[src/rtl/arith_pkg.sv]
// Shared arithmetic definitions for the bit-serial datapath cells:
// FSM state encoding, default operand width and the full-adder result type.
package arith_pkg;

  localparam int DEFAULT_WIDTH = 8;

  typedef enum logic [1:0] {
    IDLE = 2'd0,
    RUN  = 2'd1,
    DONE = 2'd2
  } state_t;

  typedef struct packed {
    logic s;
    logic c;
  } fa_t;

  // One-bit full-adder evaluation: sum is the odd parity of the inputs,
  // carry is their majority.
  function automatic fa_t fa_eval(input logic a, input logic b, input logic cin);
    fa_t r;
    r.s = a ^ b ^ cin;
    r.c = (a & b) | (a & cin) | (b & cin);
    return r;
  endfunction

endpackage

[src/rtl/full_adder.sv]
// Combinational one-bit full adder slice, companion to the half_subtractor cell.
module full_adder
  import arith_pkg::*;
(
  input  logic a,
  input  logic b,
  input  logic cin,
  output logic sum,
  output logic cout
);

  fa_t res_s;

  // evaluate the slice
  always_comb begin
    res_s = fa_eval(a, b, cin);
    sum   = res_s.s;
    cout  = res_s.c;
  end

endmodule

[src/rtl/serial_adder.sv]
// Bit-serial WIDTH-bit adder. Operands are accepted over valid/ready, added
// LSB-first one bit per clock through a single full-adder slice with a
// registered carry, and the result is held on a valid/ready output.
// Optional build macro SERIAL_ADDER_SUB_MODE_EN adds a 'sub' input that turns
// the operation into a - b with the carry output reporting the borrow.
module serial_adder
  import arith_pkg::*;
#(
  parameter  int WIDTH = DEFAULT_WIDTH,
  localparam int CNT_W = $clog2(WIDTH) + 1
) (
  input  logic             clk,
  input  logic             rst_n,
  input  logic             in_valid,
  output logic             in_ready,
  input  logic [WIDTH-1:0] a,
  input  logic [WIDTH-1:0] b,
`ifdef SERIAL_ADDER_SUB_MODE_EN
  input  logic             sub,
`endif
  output logic             out_valid,
  input  logic             out_ready,
  output logic [WIDTH-1:0] sum,
  output logic             carry,
  output logic             busy
);

  state_t             state_r;
  state_t             state_s;
  logic [WIDTH-1:0]   a_sr_r;
  logic [WIDTH-1:0]   b_sr_r;
  logic [WIDTH-1:0]   sum_r;
  logic               c_r;
  logic               carry_r;
  logic [CNT_W-1:0]   cnt_r;
  logic               accept_s;
  logic               last_s;
  logic               fa_sum_s;
  logic               fa_cout_s;
  logic               load_sub_s;
  logic               run_sub_s;

  assign accept_s = in_valid & in_ready;
  assign last_s   = (cnt_r == CNT_W'(WIDTH - 1));

`ifdef SERIAL_ADDER_SUB_MODE_EN
  logic sub_r;

  // remember the operation select for the duration of the serial pass
  always_ff @(posedge clk) begin
    if (!rst_n) begin
      sub_r <= 1'b0;
    end else if (accept_s) begin
      sub_r <= sub;
    end else begin
      sub_r <= sub_r;
    end
  end

  assign load_sub_s = sub;
  assign run_sub_s  = sub_r;
`else
  assign load_sub_s = 1'b0;
  assign run_sub_s  = 1'b0;
`endif

  full_adder u_fa (
    .a    (a_sr_r[0]),
    .b    (b_sr_r[0]),
    .cin  (c_r),
    .sum  (fa_sum_s),
    .cout (fa_cout_s)
  );

  // state register
  always_ff @(posedge clk) begin
    if (!rst_n) begin
      state_r <= IDLE;
    end else begin
      state_r <= state_s;
    end
  end

  // next-state decode; DONE never accepts so operations cannot overlap
  always_comb begin
    state_s = state_r;
    case (state_r)
      IDLE: begin
        if (accept_s) state_s = RUN;
        else          state_s = IDLE;
      end
      RUN: begin
        if (last_s) state_s = DONE;
        else        state_s = RUN;
      end
      DONE: begin
        if (out_ready) state_s = IDLE;
        else           state_s = DONE;
      end
      default: state_s = IDLE;
    endcase
  end

  // Moore output decode straight from the state register
  always_comb begin
    in_ready  = 1'b0;
    out_valid = 1'b0;
    busy      = 1'b0;
    case (state_r)
      IDLE:    in_ready  = 1'b1;
      RUN:     busy      = 1'b1;
      DONE:    out_valid = 1'b1;
      default: in_ready  = 1'b0;
    endcase
  end

  // operand capture, serial add/shift and result holding
  always_ff @(posedge clk) begin
    if (!rst_n) begin
      a_sr_r  <= '0;
      b_sr_r  <= '0;
      sum_r   <= '0;
      c_r     <= 1'b0;
      carry_r <= 1'b0;
      cnt_r   <= '0;
    end else begin
      case (state_r)
        IDLE: begin
          if (accept_s) begin
            a_sr_r <= a;
            // subtraction is a + ~b + 1: invert b and preset the carry
            b_sr_r <= load_sub_s ? ~b : b;
            c_r    <= load_sub_s;
            cnt_r  <= '0;
          end else begin
            a_sr_r <= a_sr_r;
            b_sr_r <= b_sr_r;
            c_r    <= c_r;
            cnt_r  <= cnt_r;
          end
        end
        RUN: begin
          a_sr_r <= a_sr_r >> 1;
          b_sr_r <= b_sr_r >> 1;
          sum_r  <= {fa_sum_s, sum_r[WIDTH-1:1]};
          c_r    <= fa_cout_s;
          if (last_s) begin
            // counter returns to zero so it never exceeds WIDTH-1
            cnt_r   <= '0;
            carry_r <= run_sub_s ? ~fa_cout_s : fa_cout_s;
          end else begin
            cnt_r   <= cnt_r + CNT_W'(1);
            carry_r <= carry_r;
          end
        end
        default: begin
          a_sr_r  <= a_sr_r;
          b_sr_r  <= b_sr_r;
          sum_r   <= sum_r;
          c_r     <= c_r;
          carry_r <= carry_r;
          cnt_r   <= cnt_r;
        end
      endcase
    end
  end

  assign sum   = sum_r;
  assign carry = carry_r;

endmodule

[config.mk]
export PLATFORM = ihp-sg13g2
export DESIGN_NAME = serial_adder
export DESIGN_NICKNAME = d
export VERILOG_FILES = /design/src/rtl/arith_pkg.sv /design/src/rtl/full_adder.sv /design/src/rtl/serial_adder.sv
export SDC_FILE = /design/constraint.sdc
export NUM_CORES = 1
export LEC_CHECK = 0
export BUFFER_PORTS_ARGS = -buffer_cell sg13g2_buf_4
export CAP_MARGIN = 10
export CORE_MARGIN = 24
export CORE_UTILIZATION = 55
export DETAILED_ROUTE_END_ITERATION = 6
export HOLD_SLACK_MARGIN = 0.1
export PLACE_DENSITY = 0.84
export SYNTH_ARGS = -nofsm -noshare
export SYNTH_HDL_FRONTEND = slang
export SYNTH_HIERARCHICAL = 1
export SYNTH_SLANG_ARGS = --single-unit
[constraint.sdc]
create_clock -name clk -period 1.2 [get_ports clk]
set_clock_uncertainty 0.2 [all_clocks]
set_input_delay 0.18 -clock clk [delete_from_list [all_inputs] [get_ports clk]]
set_output_delay 0.18 -clock clk [all_outputs]
set_load 0.05 [all_outputs]
==> results.json, run 1 <==
{
  "grt_setup_unrepaired": "no",
  "synth_warnings": 4,
  "largest_family_of_logic_cells_by_synthesized_area": "simple AND/OR/NAND/NOR gates",
  "clock_tree.htree_level_count": 3,
  "maximum_capacitance_violations": 0,
  "globalplace.congestion": 0.480,
  "clock.fmax_ghz": 0.865,
  "cts_max_path_bufs": 2,
  "drc_violation_count_after_routing": 0,
  "clock_tree_from_tritoncts": "built",
  "worst_setup_path_start_kind": "flip-flop",
  "layout-drive-gt1-share": 0.193,
  "row_count": 18,
  "quantity_of_hold_fixing_buffers_added_after_cts": 18,
  "result_of_the_run": "complete, no violations",
  "globalRoute.totalOverflow": 0,
  "clockRootBuffer": "buf_4",
  "dr_total_vias": 1493,
  "route.detailed.wl_per_inst_um": 23.2,
  "post-synth-top-area-fraction": 0.533,
  "final_cell_mix": "buf_4, tiehi, dfrbpq_1, nand2_1, dlygate4sd3_1",
  "synth_xor_xnor_area_share": 0.00986,
  "synth_top_cell_by_area": "dfrbpq_1",
  "clock_sinks": 32,
  "antenna_found_initial": 0,
  "effective_utilization_at_floorplan": 0.593,
  "total_die_area_um2": 14700,
  "hold_ws_ns": 0.103,
  "synth.mux.area_fraction": 0.0555,
  "synth_cell_area_um2": 2940,
  "worst_skew_pair.late_latency_ns": 0.22,
  "final_worst_path_period_share": 0.964,
  "worstReg2RegStart": "state_r[0]",
  "hold_fails_final_rpt": 0,
  "hold_path_startpoint": "cnt_r[3]",
  "well_tap_count": 0,
  "tightestPinTransition_ns": 0.193,
  "final_net_count": 291,
  "yosys.cell_types.count": 26,
  "dieHeight_um": 121,
  "ys_ff_latch": 32,
  "cts_buffers": 9,
  "floorplan.die.width_um": 121,
  "cp_max_fo": 8,
  "first_iteration_detailed_routing_drc_count": 60,
  "slew-limit-headroom": 0.923,
  "yosys-top-cells-area": "dfrbpq_1, a221oi_1, mux2_1",
  "synth_simple_gate_area_frac": 0.170,
  "totalPowerFinal_mw": 2.31,
  "p_per_area_nw_per_um2": 563,
  "synthesis.area_per_instance_um2": 16.9,
  "drt.antenna.violating_nets": 0,
  "fanout_violations": 0,
  "drt-pass1-iter-count": 7,
  "cp_data_required_time_ns": 0.82,
  "floorplan.core_area_um2": 4960,
  "synth_compound_gate_area_share": 0.160,
  "crit_path_top_delay_cell": "dfrbpq_2",
  "worst_voltage_drop_across_the_vdd_grid_mv": 4.56,
  "critical_path.max_stage_delay_ns": 0.22,
  "grtUsageTotal": 0.0625,
  "fin_cells": 269,
  "diodes": 0,
  "dp_hpwl_um": 4580,
  "areaGrowthSynthToFinish_pct": 39.4,
  "path_cells": "nand2b_2 -> inv_2 -> buf_8",
  "timing_max_transition_violations_final": 0,
  "setup-violations-final": 0,
  "global_route_wire_length_before_repair_um": 9990,
  "worst-setup-path-type": "flip-flop to output pin",
  "post-route-min-period_ns": 1.16,
  "wirelength_um": 6240,
  "most_frequent_standard_cell_in_the_layout_excluding_fill_and_tap_cells": "buf_4",
  "drt-vias-per-instance": 5.55,
  "port-buffer-count": 31,
  "grt_max_degree": 9,
  "static-leakage-power_nw": 87.6,
  "num_ports": 32,
  "first_global_vias": 1587,
  "syn_inst": 174,
  "dp_cells": 241,
  "kind_of_path_behind_the_tightest_hold_check": "flip-flop to flip-flop",
  "cp_data_arrival_time_ns": 0.78,
  "critPathCaptureType": "output pin",
  "critical_path_launch_point": "state_r[1]",
  "clkTransAtPathRegs_ns": 0.04,
  "ys_seq_area_frac": 0.533
}
layer usage:
| layer | up-vias | wire length [um] | part of all wire | track usage |
|---|---|---|---|---|
| Metal2 | 674 | 3500 | 0.56 | 0.170 |
| Metal3 | 43 | 2490 | 0.40 | 0.0884 |
| Metal1 | 776 | - | - | - |
| Metal5 | - | 0 | 0 | 0 |
| Metal4 | 0 | 252 | 0.040 | 0.00130 |
power breakdown:
| part | switching, mW | internal, mW |
|---|---|---|
| sequential | 0.0213 | 1.51 |
| clock | 0.237 | 0.273 |
| combinational | 0.131 | 0.140 |
worst max-delay path, delay by kind of cell, from the launching register on:
family	cells	cell delay [ns]
buffers and inverters	2	0.20
flip-flops	1	0.22
AND/OR/NAND/NOR	1	0.14
state kept, by name (all words and copies together), names as in the netlist:
name / flops
a_sr_r: 8
b_sr_r: 8
sum: 8
cnt_r: 4
state_r: 2
c_r: 1
carry: 1
stage by stage:
| step | worst slack (ns) | area, um^2 | TNS, ns | utilization |
|---|---|---|---|---|
| 4_1_cts | 0.0110 | 4080 | 0 | 0.823 |
| 2_1_floorplan | -0.00492 | 3170 | -0.00492 | - |
| 5_1_grt | 0.00320 | 4100 | 0 | 0.826 |
| 6_report | 0.0434 | 4100 | 0 | 0.826 |
| 3_3_place_gp | 0.0575 | 3630 | 0 | 0.731 |
| 3_5_place_dp | 0.0471 | 3630 | 0 | 0.731 |
worst paths after layout:
check / to / cells after the start / slack [ns]
hold reg to reg: cnt_r[3] / 2 / 0.10
hold / removal: cnt_r[3] / 2 / 0.10
setup reg to reg: a_sr_r[7] / 5 / 0.08
setup / recovery: busy / 3 / 0.04
synth_stat cells, drive strengths merged:
library cell	n
o21ai	12
a21oi	16
a21o	1
nor2	6
tiehi	1
dfrbpq	32
nand3	3
buf	9
mux2	9
xnor2	2
or3	1
or2	1
a221oi	14
inv	20
nor3	5
nor2b	8
nand3b	1
nand2	18
and2	2
nand2b	13
cell families after synthesis:
kind of cell,after synthesis
other cells,1
compound gates,43
mux,9
buf+inv,29
xor+xnor,2
flops,32
simple gates,58
final cells by class:
class,count,area [um^2]
clock buffers,9,131
fillers,183,862
inverters,20,114
multi-input cells,112,1170
flip-flops and latches,32,1570
tie cells,32,232
repair buffers,64,885
timing repair:
action,in CTS,in global routing
gates resized for setup,4,6
pin swaps,1,0
endpoints found under the hold margin,22,1
setup buffers,1,0
endpoints found under the setup margin,3,22
(Power assumes the default switching activity.)
==> run 2: changes to the inputs <==
- CELL_PAD_IN_SITES_DETAIL_PLACEMENT: not set -> 1
- CELL_PAD_IN_SITES_GLOBAL_PLACEMENT: not set -> 2
- CORE_UTILIZATION: 55 -> 37
==> run 2 against run 1 <==
  * Worst hold slack got worse by 0.00055 ns
  * Count of clock-buffer cells in the layout did not move
  * Critical path depth rose by 2
  * Clock power grew 1%
  * Largest cell class unchanged
==> results.json, run 2 (same netlist as run 1, synthesis figures left out) <==
{
  "result_of_the_run": "complete, no violations",
  "first_iteration_detailed_routing_drc_count": 88,
  "worst-setup-path-type": "input pin to flip-flop",
  "clock.fmax_ghz": 0.871,
  "floorplan.core_area_um2": 7380,
  "clockRootBuffer": "buf_4",
  "floorplan.die.width_um": 137,
  "total_die_area_um2": 18800,
  "finalSetupTns_ns": 0,
  "cp_data_arrival_time_ns": 1.01,
  "effective_utilization_at_floorplan": 0.399,
  "setup-violations-final": 0,
  "clkTransAtPathRegs_ns": 0.04,
  "fin_cells": 276,
  "post-route-min-period_ns": 1.15,
  "drt-pass1-iter-count": 4,
  "areaGrowthSynthToFinish_pct": 43.6,
  "port-buffer-count": 31,
  "clock_tree_from_tritoncts": "built",
  "worst_skew_pair.late_latency_ns": 0.21,
  "fanout_violations": 0,
  "global_route_wire_length_before_repair_um": 10500,
  "globalplace.congestion": 0.466,
  "row_count": 22,
  "maximum_capacitance_violations": 0,
  "grt_setup_unrepaired": "yes",
  "tightestPinTransition_ns": 0.214,
  "cp_max_fo": 8,
  "worst_setup_path_start_kind": "input pin",
  "worst_voltage_drop_across_the_vdd_grid_mv": 4.29,
  "clock_sinks": 32,
  "worst_r2r_path_cells": 4,
  "antenna_found_initial": 0,
  "num_ports": 32,
  "hold_fails_final_rpt": 0,
  "hold_depth": 2,
  "timing_max_transition_violations_final": 0,
  "clock_tree.htree_level_count": 3,
  "drt-vias-per-instance": 5.22,
  "drc_violation_count_after_routing": 0,
  "dp_hpwl_um": 4960,
  "well_tap_count": 0,
  "final_worst_path_period_share": 0.956,
  "dr_total_vias": 1440,
  "diodes": 0,
  "drt.antenna.violating_nets": 0,
  "dp_cells": 242,
  "static-leakage-power_nw": 200,
  "final_net_count": 298,
  "most_frequent_standard_cell_in_the_layout_excluding_fill_and_tap_cells": "buf_4",
  "first_global_vias": 1562,
  "wirelength_um": 6470,
  "grt_max_degree": 9,
  "cp_data_required_time_ns": 1.06,
  "slew-limit-headroom": 0.915,
  "critPathCaptureType": "flip-flop",
  "kind_of_path_behind_the_tightest_hold_check": "flip-flop to flip-flop",
  "dieHeight_um": 137,
  "layout-drive-gt1-share": 0.203,
  "route.detailed.wl_per_inst_um": 23.4,
  "totalPowerFinal_mw": 2.33,
  "grtUsageTotal": 0.0487,
  "cts_buffers": 9,
  "p_per_area_nw_per_um2": 551,
  "cts_max_path_bufs": 2,
  "final_cell_mix": "buf_4, tiehi, dfrbpq_1, inv_1, dlygate4sd3_1",
  "globalRoute.totalOverflow": 0,
  "fillers": 494
}
run 2: cell count changes in the layout (fill, tap and decap cells not counted):
cell           change
inv_1              +2
buf_2              +4
inv_4              +1
inv_2              -3
buf_4              +2
buf_8              -2
dlygate4sd3_1      +1
buf_16             +2
run 2: critical path, cell delays in order:
cell	delay (ns)
dlygate4sd3_1	0.35
buf_4	0.10
inv_1	0.11
buf_2	0.15
a221oi_1	0.12
run 2: worst paths after layout:
path	from	end	slack (ns)
min	cnt_r[3]	cnt_r[3]	0.10
min reg2reg	cnt_r[3]	cnt_r[3]	0.10
max reg2reg	state_r[1]	b_sr_r[6]	0.10
max	rst_n	a_sr_r[2]	0.05
run 2: per-stage QoR:
stage	instance area, um^2	setup slack [ns]	hold WS (ns)	util
5_1_grt	4230	-0.00843	0.124	0.572
3_3_place_gp	3660	0.0845	0.0879	0.496
3_5_place_dp	3660	0.0440	0.0940	0.496
2_1_floorplan	3170	-0.00492	0.0674	-
4_1_cts	4140	0.00273	0.107	0.561
6_report	4230	0.0525	0.103	0.572
run 2: layer usage:
| layer | global-route usage | share of wire | wire length (um) |
|---|---|---|---|
| Metal5 | 0 | 0 | 0 |
| Metal2 | 0.134 | 0.58 | 3770 |
| Metal3 | 0.0684 | 0.40 | 2580 |
| Metal4 | 0 | 0.018 | 119 |
run 2: layout make-up:
cell class              count  area [um^2]  share of cell area
clock buffers               9          131              0.0309
inverters                  20          114              0.0270
multi-input cells         112         1170               0.276
flip-flops and latches     32         1570               0.372
tie cells                  32          232              0.0549
repair buffers             71         1010               0.239
run 2: report_power, final:
group | internal, mW | total, mW | switching (mW)
logic | 0.155 | 0.287 | 0.133
registers | 1.51 | 1.53 | 0.0193
clock network | 0.274 | 0.516 | 0.242
total | 1.93 | 2.33 | 0.394
run 2: repair_timing:
| action | CTS | global route |
|---|---|---|
| hold buffers | 19 | 0 |
| endpoints found under the hold margin | 22 | 0 |
| pin swaps | 1 | 0 |
| setup buffers | 1 | 5 |
| resized for setup | 6 | 6 |
| endpoints found under the setup margin | 3 | 9 |
==> run 3: changes to the inputs <==
- CORE_UTILIZATION: 37 -> 39
- PLACE_DENSITY: 0.84 -> 0.88
- clock period: 1.2 -> 1.4 ns (I/O delays scaled with it)
==> run 3 against run 2 <==
  * Sequential share of layout area increased by 2.5 points
  * Worst hold slack improved by 0.0010 ns
  * Final area decreased by 6.4%
  * Count of clock-buffer cells in the layout unchanged
==> results.json, run 3 (same netlist as run 1, synthesis figures left out) <==
{
  "drc_violation_count_after_routing": 0,
  "grtUsageTotal": 0.0503,
  "static-leakage-power_nw": 198,
  "dr_total_vias": 1426,
  "clkTransAtPathRegs_ns": 0.04,
  "port-buffer-count": 31,
  "antenna_found_initial": 0,
  "hold_path_startpoint": "cnt_r[3]",
  "dieHeight_um": 135,
  "slew-limit-headroom": 0.903,
  "p_per_area_nw_per_um2": 496,
  "route.detailed.wl_per_inst_um": 23.5,
  "hold_depth": 2,
  "post-route-min-period_ns": 1.30,
  "hold_fails_final_rpt": 0,
  "setup-violations-final": 0,
  "first_iteration_detailed_routing_drc_count": 68,
  "clock_tree_from_tritoncts": "built",
  "worstReg2RegStart": "state_r[0]",
  "areaGrowthSynthToFinish_pct": 34.5,
  "worst-setup-path-type": "flip-flop to output pin",
  "cp_data_arrival_time_ns": 0.89,
  "grt_max_degree": 9,
  "tightestPinTransition_ns": 0.243,
  "global_route_wire_length_before_repair_um": 10100,
  "worst_setup_path_start_kind": "flip-flop",
  "clock.fmax_ghz": 0.769,
  "worst_voltage_drop_across_the_vdd_grid_mv": 3.58,
  "cts_max_path_bufs": 2,
  "first_global_vias": 1584,
  "total_die_area_um2": 18200,
  "fanout_violations": 0,
  "final_cell_mix": "buf_4, tiehi, dfrbpq_1, inv_1, nand2_1",
  "well_tap_count": 0,
  "critPathCaptureType": "output pin",
  "finalSetupTns_ns": 0,
  "globalRoute.totalOverflow": 0,
  "floorplan.core_area_um2": 7190,
  "hold_ws_ns": 0.104,
  "wirelength_um": 6150,
  "drt-pass1-iter-count": 4,
  "clockRootBuffer": "buf_4",
  "worst_r2r_path_cells": 4,
  "floorplan.die.width_um": 135,
  "cts_buffers": 9,
  "drt-vias-per-instance": 5.44,
  "layout-drive-gt1-share": 0.179,
  "diodes": 0,
  "critical_path_launch_point": "state_r[1]",
  "grt_setup_unrepaired": "no",
  "clock_tree.htree_level_count": 3,
  "final_worst_path_period_share": 0.929,
  "row_count": 22,
  "most_frequent_standard_cell_in_the_layout_excluding_fill_and_tap_cells": "buf_4",
  "cp_max_fo": 8,
  "effective_utilization_at_floorplan": 0.410,
  "dp_hpwl_um": 4740,
  "clock_sinks": 32,
  "num_ports": 32,
  "cp_data_required_time_ns": 0.99,
  "drt.antenna.violating_nets": 0,
  "result_of_the_run": "complete, no violations",
  "maximum_capacitance_violations": 0,
  "kind_of_path_behind_the_tightest_hold_check": "flip-flop to flip-flop",
  "globalplace.congestion": 0.491,
  "timing_max_transition_violations_final": 0,
  "final_net_count": 284,
  "worst_skew_pair.late_latency_ns": 0.22
}
run 3: worst paths after layout:
path	slack (ns)	endpoint
worst max-delay path	0.1	busy
worst max register to register	0.23	b_sr_r[1]
worst min-delay path	0.10	cnt_r[3]
worst min register to register	0.10	cnt_r[3]
run 3: cell type report:
type                            instances  area, um^2
Tie cell                               32         232
Clock buffer                            9         131
Inverter                               20         111
Timing Repair Buffer                   57         751
Sequential cell                        32        1570
Fill cell                             491        3230
Multi-Input combinational cell        112        1160
run 3: where the power goes:
part           internal [mW]  switching (mW)  total (mW)
Combinational          0.106           0.105       0.211
Clock                  0.235           0.210       0.444
Sequential              1.29          0.0176        1.31
run 3: per-layer routing:
layer   wire length [um]  GRT usage
Metal4               152          0
Metal3              2480     0.0727
Metal2              3510      0.136
Metal5                 0          0
run 3: per-stage QoR:
stage	setup WS, ns	total power [mW]	std cells	cell area (um^2)	util
floorplan	0.129	1.44	205	3170	-
global placement	0.222	1.50	241	3630	0.505
detailed placement	0.179	1.51	241	3630	0.505
CTS	0.0353	1.98	262	3950	0.550
global route	0.0198	2.05	262	3960	0.551
finish	0.0998	1.96	262	3960	0.551
run 3: critical path, stage by stage (launching register included):
cell and delay, ns:
dfrbpq_2 0.21, nand2b_2 0.13, inv_2 0.06, buf_2 0.13
buf_4 0.15
run 3: repair_timing:
| item | CTS | global route |
|---|---|---|
| endpoints found under the setup margin | 0 | 2 |
| hold buffers | 12 | 0 |
| resized for setup | 0 | 2 |
| setup buffers | 0 | 0 |
| endpoints found under the hold margin | 15 | 0 |
